==> src/rtl/bram_lsu_if.sv <==
// Request/response and RAM-side signal bundle for bram_lsu.
// The slave modport is the LSU's view; master is the core/RAM side.
interface bram_lsu_if;
  localparam int unsigned ADDR_W = 11;

  logic              req_valid;
  logic              req_ready;
  logic              req_write;
  logic [1:0]        req_size;
  logic              req_signed;
  logic [ADDR_W-1:0] req_addr;
  logic [31:0]       req_wdata;
  logic              rsp_valid;
  logic              rsp_ready;
  logic [31:0]       rsp_rdata;
  logic              rsp_err;
  logic [ADDR_W-1:0] ram_raddr;
  logic [ADDR_W-1:0] ram_waddr;
  logic [31:0]       ram_wdata;
  logic              ram_wren;
  logic [31:0]       ram_rdata;

  modport slave (
    input  req_valid, req_write, req_size, req_signed, req_addr, req_wdata,
    input  rsp_ready, ram_rdata,
    output req_ready, rsp_valid, rsp_rdata, rsp_err,
    output ram_raddr, ram_waddr, ram_wdata, ram_wren
  );

  modport master (
    output req_valid, req_write, req_size, req_signed, req_addr, req_wdata,
    output rsp_ready, ram_rdata,
    input  req_ready, rsp_valid, rsp_rdata, rsp_err,
    input  ram_raddr, ram_waddr, ram_wdata, ram_wren
  );
endinterface

==> src/rtl/bram_lsu.sv <==
// Load/store unit for the 2 KiB unaligned block RAM; sub-word stores use read-modify-write.
// Define BRAM_LSU_ALIGN_CHECK_EN to reject misaligned half/word requests.
module bram_lsu (
  input  logic        i_clk,
  input  logic        i_rst,
  bram_lsu_if.slave   bus
);
  localparam int unsigned ADDR_W = 11;

  typedef enum logic [2:0] {StIdle, StRead, StWait, StWrite, StResp} state_e;

  state_e            r_state;
  logic              r_write;
  logic [1:0]        r_size;
  logic              r_signed;
  logic [ADDR_W-1:0] r_addr;
  logic [15:0]       r_wdata;
  logic              r_req_ready;
  logic              r_rsp_valid;
  logic [31:0]       r_rsp_rdata;
  logic              r_rsp_err;
  logic [ADDR_W-1:0] r_ram_raddr;
  logic [ADDR_W-1:0] r_ram_waddr;
  logic [31:0]       r_ram_wdata;
  logic              r_ram_wren;

  logic        w_misalign;
  logic        w_reject;
  logic [31:0] w_ext;
  logic [31:0] w_merge;

`ifdef BRAM_LSU_ALIGN_CHECK_EN
  assign w_misalign = ((bus.req_size == 2'd1) && bus.req_addr[0]) ||
                      ((bus.req_size == 2'd2) && (bus.req_addr[1:0] != 2'b00));
`else
  assign w_misalign = 1'b0;
`endif

  assign w_reject = (bus.req_size == 2'd3) || w_misalign;

  always_comb begin
    w_ext = bus.ram_rdata;
    case (r_size)
      2'd0:    w_ext = {{24{r_signed & bus.ram_rdata[7]}}, bus.ram_rdata[7:0]};
      2'd1:    w_ext = {{16{r_signed & bus.ram_rdata[15]}}, bus.ram_rdata[15:0]};
      default: w_ext = bus.ram_rdata;
    endcase
  end

  // Only byte and half stores reach the merge path; word stores bypass the read.
  assign w_merge = (r_size == 2'd0) ? {bus.ram_rdata[31:8], r_wdata[7:0]}
                                    : {bus.ram_rdata[31:16], r_wdata[15:0]};

  always_ff @(posedge i_clk or posedge i_rst) begin
    if (i_rst) begin
      r_state     <= StIdle;
      r_write     <= 1'b0;
      r_size      <= 2'd0;
      r_signed    <= 1'b0;
      r_addr      <= '0;
      r_wdata     <= '0;
      r_req_ready <= 1'b1;
      r_rsp_valid <= 1'b0;
      r_rsp_rdata <= '0;
      r_rsp_err   <= 1'b0;
      r_ram_raddr <= '0;
      r_ram_waddr <= '0;
      r_ram_wdata <= '0;
      r_ram_wren  <= 1'b0;
    end else begin
      case (r_state)
        StIdle: begin
          if (bus.req_valid) begin
            r_write     <= bus.req_write;
            r_size      <= bus.req_size;
            r_signed    <= bus.req_signed;
            r_addr      <= bus.req_addr;
            r_wdata     <= bus.req_wdata[15:0];
            r_req_ready <= 1'b0;
            r_rsp_rdata <= '0;
            r_rsp_err   <= 1'b0;
            if (w_reject) begin
              r_rsp_err   <= 1'b1;
              r_rsp_valid <= 1'b1;
              r_state     <= StResp;
            end else if (bus.req_write && (bus.req_size == 2'd2)) begin
              r_ram_wren  <= 1'b1;
              r_ram_waddr <= bus.req_addr;
              r_ram_wdata <= bus.req_wdata;
              r_state     <= StWrite;
            end else begin
              r_ram_raddr <= bus.req_addr;
              r_state     <= StRead;
            end
          end
        end
        StRead: r_state <= StWait;
        StWait: begin
          r_ram_raddr <= '0;
          if (!r_write) begin
            r_rsp_rdata <= w_ext;
            r_rsp_valid <= 1'b1;
            r_state     <= StResp;
          end else begin
            r_ram_wren  <= 1'b1;
            r_ram_waddr <= r_addr;
            r_ram_wdata <= w_merge;
            r_state     <= StWrite;
          end
        end
        StWrite: begin
          r_ram_wren  <= 1'b0;
          r_ram_waddr <= '0;
          r_ram_wdata <= '0;
          r_rsp_valid <= 1'b1;
          r_state     <= StResp;
        end
        StResp: begin
          if (bus.rsp_ready) begin
            r_rsp_valid <= 1'b0;
            r_rsp_rdata <= '0;
            r_rsp_err   <= 1'b0;
            r_req_ready <= 1'b1;
            r_state     <= StIdle;
          end
        end
        default: r_state <= StIdle;
      endcase
    end
  end

  assign bus.req_ready = r_req_ready;
  assign bus.rsp_valid = r_rsp_valid;
  assign bus.rsp_rdata = r_rsp_rdata;
  assign bus.rsp_err   = r_rsp_err;
  assign bus.ram_raddr = r_ram_raddr;
  assign bus.ram_waddr = r_ram_waddr;
  assign bus.ram_wdata = r_ram_wdata;
  assign bus.ram_wren  = r_ram_wren;
endmodule

==> src/flat_wrapper.sv <==
// flat-port wrapper written by rule: the top's interface ports become plain ports
module bram_lsu_flat 
  (i_clk, i_rst, bus_req_valid, bus_req_write, bus_req_size, bus_req_signed, bus_req_addr, bus_req_wdata, bus_rsp_ready, bus_ram_rdata, bus_req_ready, bus_rsp_valid, bus_rsp_rdata, bus_rsp_err, bus_ram_raddr, bus_ram_waddr, bus_ram_wdata, bus_ram_wren);
  bram_lsu_if bus_i ();
  input  logic i_clk;
  input  logic i_rst;
  input wire logic [$bits(bus_i.req_valid)-1:0] bus_req_valid;
  input wire logic [$bits(bus_i.req_write)-1:0] bus_req_write;
  input wire logic [$bits(bus_i.req_size)-1:0] bus_req_size;
  input wire logic [$bits(bus_i.req_signed)-1:0] bus_req_signed;
  input wire logic [$bits(bus_i.req_addr)-1:0] bus_req_addr;
  input wire logic [$bits(bus_i.req_wdata)-1:0] bus_req_wdata;
  input wire logic [$bits(bus_i.rsp_ready)-1:0] bus_rsp_ready;
  input wire logic [$bits(bus_i.ram_rdata)-1:0] bus_ram_rdata;
  output wire logic [$bits(bus_i.req_ready)-1:0] bus_req_ready;
  output wire logic [$bits(bus_i.rsp_valid)-1:0] bus_rsp_valid;
  output wire logic [$bits(bus_i.rsp_rdata)-1:0] bus_rsp_rdata;
  output wire logic [$bits(bus_i.rsp_err)-1:0] bus_rsp_err;
  output wire logic [$bits(bus_i.ram_raddr)-1:0] bus_ram_raddr;
  output wire logic [$bits(bus_i.ram_waddr)-1:0] bus_ram_waddr;
  output wire logic [$bits(bus_i.ram_wdata)-1:0] bus_ram_wdata;
  output wire logic [$bits(bus_i.ram_wren)-1:0] bus_ram_wren;
  assign bus_i.req_valid = bus_req_valid;
  assign bus_i.req_write = bus_req_write;
  assign bus_i.req_size = bus_req_size;
  assign bus_i.req_signed = bus_req_signed;
  assign bus_i.req_addr = bus_req_addr;
  assign bus_i.req_wdata = bus_req_wdata;
  assign bus_i.rsp_ready = bus_rsp_ready;
  assign bus_i.ram_rdata = bus_ram_rdata;
  assign bus_req_ready = bus_i.req_ready;
  assign bus_rsp_valid = bus_i.rsp_valid;
  assign bus_rsp_rdata = bus_i.rsp_rdata;
  assign bus_rsp_err = bus_i.rsp_err;
  assign bus_ram_raddr = bus_i.ram_raddr;
  assign bus_ram_waddr = bus_i.ram_waddr;
  assign bus_ram_wdata = bus_i.ram_wdata;
  assign bus_ram_wren = bus_i.ram_wren;
  bram_lsu u_core (.i_clk(i_clk), .i_rst(i_rst), .bus(bus_i));
endmodule
==> config.mk <==
export PLATFORM = ihp-sg13g2
export DESIGN_NAME = bram_lsu_flat
export DESIGN_NICKNAME = d
export VERILOG_FILES = /design/src/rtl/bram_lsu_if.sv /design/src/rtl/bram_lsu.sv /design/src/flat_wrapper.sv
export SDC_FILE = /design/constraint.sdc
export NUM_CORES = 1
export LEC_CHECK = 0
export ABC_AREA = 1
export BUFFER_PORTS_ARGS = -buffer_cell sg13g2_buf_4
export CORE_MARGIN = 20
export CORE_UTILIZATION = 50
export DETAILED_ROUTE_END_ITERATION = 6
export PLACE_DENSITY_LB_ADDON = 0.2
export SYNTH_ARGS = -nofsm -noshare
export SYNTH_HDL_FRONTEND = slang
export SYNTH_SLANG_ARGS = --single-unit
==> constraint.sdc <==
create_clock -name i_clk -period 3.7 [get_ports i_clk]
set_input_delay 0.555 -clock i_clk [delete_from_list [all_inputs] [get_ports i_clk]]
set_output_delay 0.555 -clock i_clk [all_outputs]
set_load 0.01 [all_outputs]
==> results of run 1 <==
[layout make-up]
class / count / area share (%)
Sequential cell: 124 / 41.2
Clock buffer: 49 / 10.2
Timing Repair Buffer: 246 / 20.6
Clock inverter: 4 / 0.148
Multi-Input combinational cell: 441 / 26.9
Inverter: 24 / 0.972
[kinds of logic (layout without fill, tap and decap cells)]
family                 after synthesis  after routing
AND/OR/NAND/NOR                    306            306
flip-flops                         124            124
AO/OA/AOI/OAI                      114            114
buffers and inverters               67            323
multiplexers                        21             21
[power breakdown]
group          switching, W  internal, W
Clock              0.000512      0.00128
Sequential         0.000232      0.00261
Combinational      0.000871     0.000775
Total               0.00162      0.00467
[placed cells by master, fill, tap and decap left out, drive strengths merged]
cell and count:
inv 28, dfrbpq 124, a22oi 35, nand2b 16
o21ai 68, nor2b 10, nor2 17, mux2 21
a21oi 11, buf 295, nand4 1, nand2 234
nand3 28
[state kept, by name, summed over array words and instances, names as in the netlist]
register,flops
u_core.r_state,3
u_core.bus.ram_wren,1
u_core.bus.req_ready,1
u_core.r_write,1
u_core.r_size,2
u_core.bus.ram_wdata,32
u_core.r_wdata,16
u_core.bus.ram_raddr,11
u_core.bus.rsp_valid,1
u_core.bus.rsp_err,1
u_core.bus.rsp_rdata,32
u_core.r_addr,11
u_core.r_signed,1
u_core.bus.ram_waddr,11
[worst max path at each step]
stage | from | end | slack [ns] | cells after the start
finish | u_core.r_state[2]$_DFFE_PP0P_ | u_core.bus.rsp_rdata[24]$_DFFE_PP0P_ | 2.03 | 11
global route | u_core.r_state[1]$_DFFE_PP0P_ | u_core.bus.rsp_rdata[22]$_DFFE_PP0P_ | 1.88 | 10
detailed placement | bus_req_size[0] | u_core.bus.ram_wdata[7]$_DFFE_PP0P_ | 1.87 | 11
CTS | u_core.r_state[2]$_DFFE_PP0P_ | u_core.bus.rsp_rdata[22]$_DFFE_PP0P_ | 2.01 | 11
global placement | i_rst | u_core.bus.rsp_rdata[28]$_DFFE_PP0P_ | 1.93 | 6
floorplan | i_rst | u_core.bus.ram_raddr[0]$_DFFE_PP0P_ | 0.81 | 1
[stage by stage]
stage          utilization (%)  total power (W)  hold WS, ns  worst slack [ns]
2_1_floorplan                -          0.00380        0.266             0.815
3_3_place_gp              62.9          0.00445        0.279              1.93
6_report                  70.1          0.00628        0.285              2.03
5_1_grt                   70.1          0.00657        0.300              1.88
4_1_cts                   70.1          0.00631        0.288              2.01
3_5_place_dp              62.9          0.00450        0.281              1.87
[worst max-delay path: stages, from the launching register on]
cell and delay, ns:
dfrbpq_1 0.20, inv_2 0.07, nand2_2 0.11, nor2_1 0.21, buf_1 0.24, buf_1 0.15
buf_1 0.15, buf_1 0.17, nand3_1 0.11, nand2_2 0.06, nand2_2 0.05, nand2_2 0.03
[layer usage]
metal	global-route usage (%)	vias up	share of wire (%)
Metal5	0	-	0.012
Metal4	0.287	2	2.3
Metal3	15.0	81	44
Metal2	23.6	2339	54
Metal1	-	2694	-
==> reports/summary.md, run 1 <==
## STA
- headroom to the max-slew limit: 89.3%
- final critical-path share of the clock period: 45.2%
- Achievable Freq: 598 MHz
- final critical path time including I/O delays and setup: 1.67 ns
- clock skew after layout: 0.0110 ns
- pin slew with the least headroom to its limit: 0.268 ns
- setup repair after global routing missed its margin: no
- max-slew violation count: 0
- final setup TNS: 0 ns
- final hold viol count: 0
- number of max-fanout violations in the final report: 1
- final setup violating endpoints: 0

## Floorplan
- num rows: 38
- Placeable Area: 21000 sq um
- tap cells: 0
- Die Span X: 187 um
- overall die height: 187 um
- I/O pin cnt: 173
- die area: 34900 sq um
- initial core utilization: 51.2%

## Logic synthesis
- part of the Yosys area used for sequential elements: 56.4%
- cell type with the largest total area after synthesis: dfrbpq_1
- area share of the leading cell type in the synthesized netlist: 56.4%
- multiplexer area fraction after synthesis: 3.54%
- cell area after technology mapping: 10800 sq um
- Post-synth top flop: dfrbpq_1
- xor/xnor share of the synthesized area: 0%
- main area contributors after synthesis: dfrbpq_1 56%, nand2_1 13%, o21ai_1 5.7%
- total nets after synthesis: 715
- number of warning messages in the yosys log: 1
- Synth Register Bits: 124
- gate count after technology mapping: 632
- most numerous cell in the Yosys netlist: nand2_1
- simple-gate share of the synthesized area: 23.1%
- largest family of logic cells by synthesized area: simple AND/OR/NAND/NOR gates
- most frequent cells after synthesis: 195 x nand2_1, 124 x dfrbpq_1, 68 x o21ai_1
- compound-cell area share of the yosys netlist: 10.2%
- count of unique library cells instantiated by Yosys: 20
- Post-Synthesis Mean Instance Area: 17.0 sq um

## Global route
- global route overflow: 0
- global-route wire length before repair: 37400 um
- number of antenna violations at the first check in global routing: 0
- number of global-route vias before repair: 5381
- All-Layer GR Usage: 9.48%
- largest net degree at the start of global routing: 17

## Place
- Post-DP Area: 13200 sq um
- placer congestion estimate: 0.551
- instance count after placement with tap cells included: 835
- detailed placer's ending HPWL: 19600 um
- number of buffers added on ports: 172

## Power and ir drop
- IR Drop Worst-Case VDD: 11.7 mV
- Leakage: 527 nW
- P per Cell Area: 426 nW/um^2

## Detailed routing
- Metal2 WL: 13400 um
- DR vias: 5116
- Antenna Violating Nets Remaining: 0
- total length of routed Metal4 wires: 574 um
- detail-routed net length per standard cell: 28.1 um
- remaining routing DRC violations: 0
- Pre-Repair DR Iteration Count: 4
- number of DRC markers after the initial detailed-route iteration: 257
- Metal3 routed WL: 11000 um
- routed wire length: 24900 um
- routed vias/inst: 5.76

## Layout
- register area: 6070 sq um
- multi-input combinational cell area: 3970 sq um
- fin cells: 888
- nets@finish: 969
- share of layout cells above drive strength 1: 30.9%
- Fill cells: 978
- ant diodes: 0
- Syn-to-layout area delta: 37.0%
- cell area after layout: 14700 sq um

## Clock tree
- register clock-pin slew on the reported worst setup and hold paths: 0.02 ns
- Clk Tree Root Cell: buf_8
- number of hold buffers added after CTS: 0
- clock buffers created by TritonCTS: 49
- TritonCTS clock tree: built
- Setup Fix Bufs, Post-CTS: 0
- number of cells upsized or downsized after cts: 0
- sink count of the clock tree: 124
- Skew-Pair Late Insertion Delay: 0.36 ns
- buffer depth of the longest clock path: 3
- Clock H-tree levels: 5

## Hold path
- Worst Hold Launch: u_core.bus.rsp_rdata[6]$_DFFE_PP0P_
- instance count along the most critical hold path: 2
- Hold/Removal Path Class: reg -> reg
- Min-Delay Endpoint: u_core.bus.rsp_rdata[6]$_DFFE_PP0P_

## Worst setup path
- Critical Path RT: 3.94 ns
- sort of element at the start of the critical path: flip-flop
- kind of critical path: reg -> reg
- Data arrival, critical path: 1.91 ns
- R2R Path Start: u_core.r_state[2]$_DFFE_PP0P_
- Worst R2R Setup Slack: 2.03 ns
- crit path capture type: flip-flop
- worst-case reg-to-reg path depth: 11
- largest fanout of any net on the critical path: 7
- Worst R2R End: u_core.bus.rsp_rdata[24]$_DFFE_PP0P_

## Status
- outcome: finished with violations
- violations in the final reports: max-fanout violations

## Run
- number of violations of the max-capacitance limit: 0

(Power assumes the default switching activity.)
==> run 2, diff against run 1 <==
- CORE_UTILIZATION: 50 -> 48
- clock period: 3.7 -> 1.3 ns (I/O delays scaled with it)
==> reports/summary.md, run 2 (synthesis gave the netlist of run 1 again) <==
## Status
- outcome: finished with violations
- violations in the final reports: max-fanout violations

## STA
- max-slew violation count: 0, unchanged
- final hold viol count: 0, unchanged
- final critical path time including I/O delays and setup: 1.21 ns, -0.462 ns
- Achievable Freq: 826 MHz, +38%
- headroom to the max-slew limit: 90.6%, +1.3 points
- pin slew with the least headroom to its limit: 0.236 ns, -0.0318 ns
- clock skew after layout: 0.00337 ns, -0.00761 ns
- number of max-fanout violations in the final report: 1, unchanged
- final critical-path share of the clock period: 93.1%, +48 points
- final setup violating endpoints: 0, unchanged

## Global route
- All-Layer GR Usage: 9.37%, -0.11 points
- number of antenna violations at the first check in global routing: 0, unchanged
- global route overflow: 0, unchanged
- number of global-route vias before repair: 5565, +3.4%
- global-route wire length before repair: 38500 um, +2.9%
- largest net degree at the start of global routing: 17, unchanged

## Worst setup path
- Worst R2R End: u_core.bus.ram_waddr[1]$_DFFE_PP0P_
- crit path capture type: flip-flop
- kind of critical path: reg -> reg
- Worst R2R Setup Slack: 0.09 ns, -1.94 ns
- R2R Path Start: u_core.r_state[2]$_DFFE_PP0P_
- Data arrival, critical path: 1.43 ns, -0.48 ns
- Critical Path RT: 1.52 ns, -2.42 ns
- worst-case reg-to-reg path depth: 8, -3
- largest fanout of any net on the critical path: 8, +1
- sort of element at the start of the critical path: flip-flop

## Floorplan
- die area: 36000 sq um, +3.3%
- Die Span X: 190 um, +1.6%
- num rows: 38, unchanged
- I/O pin cnt: 173, unchanged
- tap cells: 0, unchanged
- overall die height: 190 um, +1.6%
- initial core utilization: 50.2%, -0.99 points
- Placeable Area: 21400 sq um, +2.0%

## Clock tree
- buffer depth of the longest clock path: 3, unchanged
- Clock H-tree levels: 5, unchanged
- Skew-Pair Late Insertion Delay: 0.36 ns, about the same
- register clock-pin slew on the reported worst setup and hold paths: 0.02 ns, about the same
- Setup Fix Bufs, Post-CTS: 0, unchanged
- sink count of the clock tree: 124, unchanged
- Clk Tree Root Cell: buf_8
- TritonCTS clock tree: built
- clock buffers created by TritonCTS: 49, unchanged

## Layout
- Fill cells: 949, -3.0%
- cell area after layout: 15000 sq um, +2.0%
- core utilization of the finished layout: 70.2%, about the same
- most frequent cells in the layout: 194 x nand2_1, 174 x buf_4, 124 x dfrbpq_1, 68 x o21ai_1, 56 x buf_1
- Syn-to-layout area delta: 39.8%
- share of layout cells above drive strength 1: 34.3%, +3.4 points
- register area: 6070 sq um, unchanged
- commonest non-fill, non-tap cell in the layout: nand2_1
- multi-input combinational cell area: 3970 sq um, about the same
- nets@finish: 989, +2.1%
- ant diodes: 0, unchanged

## Detailed routing
- detail-routed net length per standard cell: 28.1 um, +0.27%
- Pre-Repair DR Iteration Count: 5, +1
- DR vias: 5246, +2.5%
- routed vias/inst: 5.78, +0.28%
- remaining routing DRC violations: 0, unchanged
- number of DRC markers after the initial detailed-route iteration: 322, +25%
- routed wire length: 25500 um, +2.5%
- Antenna Violating Nets Remaining: 0, unchanged

## Power and ir drop
- relative contribution of the clock network to total power: 28.2%, -0.3 points
- P_sw: 0.00462 W, +190%
- IR Drop Worst-Case VDD: 27.8 mV, +140%
- combinational power share: 27.2%, +1.0 points
- Leakage: 550 nW, +4.4%
- sequential group share of total power: 44.6%, -0.6 points
- Sw Ratio: 25.5%, -0.20 points
- P per Cell Area: 1200 nW/um^2, +180%
- Int Power: 0.0135 W, +190%

## Hold path
- Min-Delay Endpoint: u_core.bus.ram_raddr[10]$_DFFE_PP0P_
- Hold/Removal Path Class: in -> reg
- Worst Hold Launch: bus_req_addr[10]
- instance count along the most critical hold path: 3, +1

## Place
- Post-DP Area: 13400 sq um, +1.7%
- detailed placer's ending HPWL: 20100 um, +2.6%
- number of buffers added on ports: 172, unchanged
- placer congestion estimate: 0.570, +3.4%

## Run
- number of violations of the max-capacitance limit: 0, unchanged

[run 2: per-stage QoR]
step | setup slack, ns | cells | total power, W | hold WS, ns | TNS, ns
floorplan | 0.262 | 632 | 0.0108 | 0.266 | 0
global placement | 0.0735 | 852 | 0.0128 | 0.278 | 0
detailed placement | -0.0278 | 852 | 0.0130 | 0.281 | -0.0278
CTS | 0.0269 | 907 | 0.0181 | 0.00115 | 0
global route | -0.0176 | 908 | 0.0189 | 0.00243 | -0.0366
finish | 0.0898 | 908 | 0.0181 | 0.0192 | 0
[run 2: cell type report]
cell class / instances / area share (%)
clock inverter: 4 / 0.145
inverter: 24 / 0.989
multi-input combinational: 441 / 26.4
timing repair buffer: 266 / 22.1
clock buffer: 49 / 10.0
sequential: 124 / 40.4
[run 2: critical path, cell delays in order (launching register included)]
cell	delay (ns)
dfrbpq_1	0.20
inv_2	0.06
nand2_2	0.11
nor2_1	0.12
buf_4	0.17
buf_8	0.10
buf_1	0.11
a22oi_1	0.08
o21ai_1	0.11
[run 2: what timing repair did]
item / 4_1_cts / 5_1_grt
gates resized for setup: 0 / 12
endpoints found under the setup margin: 0 / 53
endpoints found under the hold margin: 2 / 1
hold buffers: 2 / 1
[run 2: how the worst max path moves through the flow]
| stage | startpoint | to | slack [ns] | depth (start not counted) |
|---|---|---|---|---|
| 3_3_place_gp | u_core.r_state[2]$_DFFE_PP0P_ | u_core.bus.rsp_rdata[30]$_DFFE_PP0P_ | 0.07 | 9 |
| 4_1_cts | u_core.r_state[2]$_DFFE_PP0P_ | u_core.bus.ram_wdata[0]$_DFFE_PP0P_ | 0.03 | 7 |
| 3_5_place_dp | bus_req_size[0] | u_core.bus.ram_waddr[1]$_DFFE_PP0P_ | -0.03 | 10 |
| 2_1_floorplan | u_core.r_size[1]$_DFFE_PP0P_ | u_core.bus.rsp_rdata[16]$_DFFE_PP0P_ | 0.26 | 11 |
| 6_report | u_core.r_state[2]$_DFFE_PP0P_ | u_core.bus.ram_waddr[1]$_DFFE_PP0P_ | 0.09 | 8 |
| 5_1_grt | u_core.r_state[1]$_DFFE_PP0P_ | u_core.bus.ram_wdata[9]$_DFFE_PP0P_ | -0.02 | 10 |
[run 2: power by group through the flow]
stage	Sequential [W]	Combinational (W)	Clock, W
after CTS	0.00808	0.00493	0.00513
final	0.00808	0.00492	0.00509
after detailed placement	0.00810	0.00489	0
after floorplan	0.00811	0.00267	0
after global placement	0.00807	0.00473	0
after global routing	0.00819	0.00540	0.00534
[run 2: metal layers]
metal	wire length, um	track usage [%]
Metal3	11300	14.8
Metal5	3	0
Metal4	621	0.148
Metal2	13700	23.5
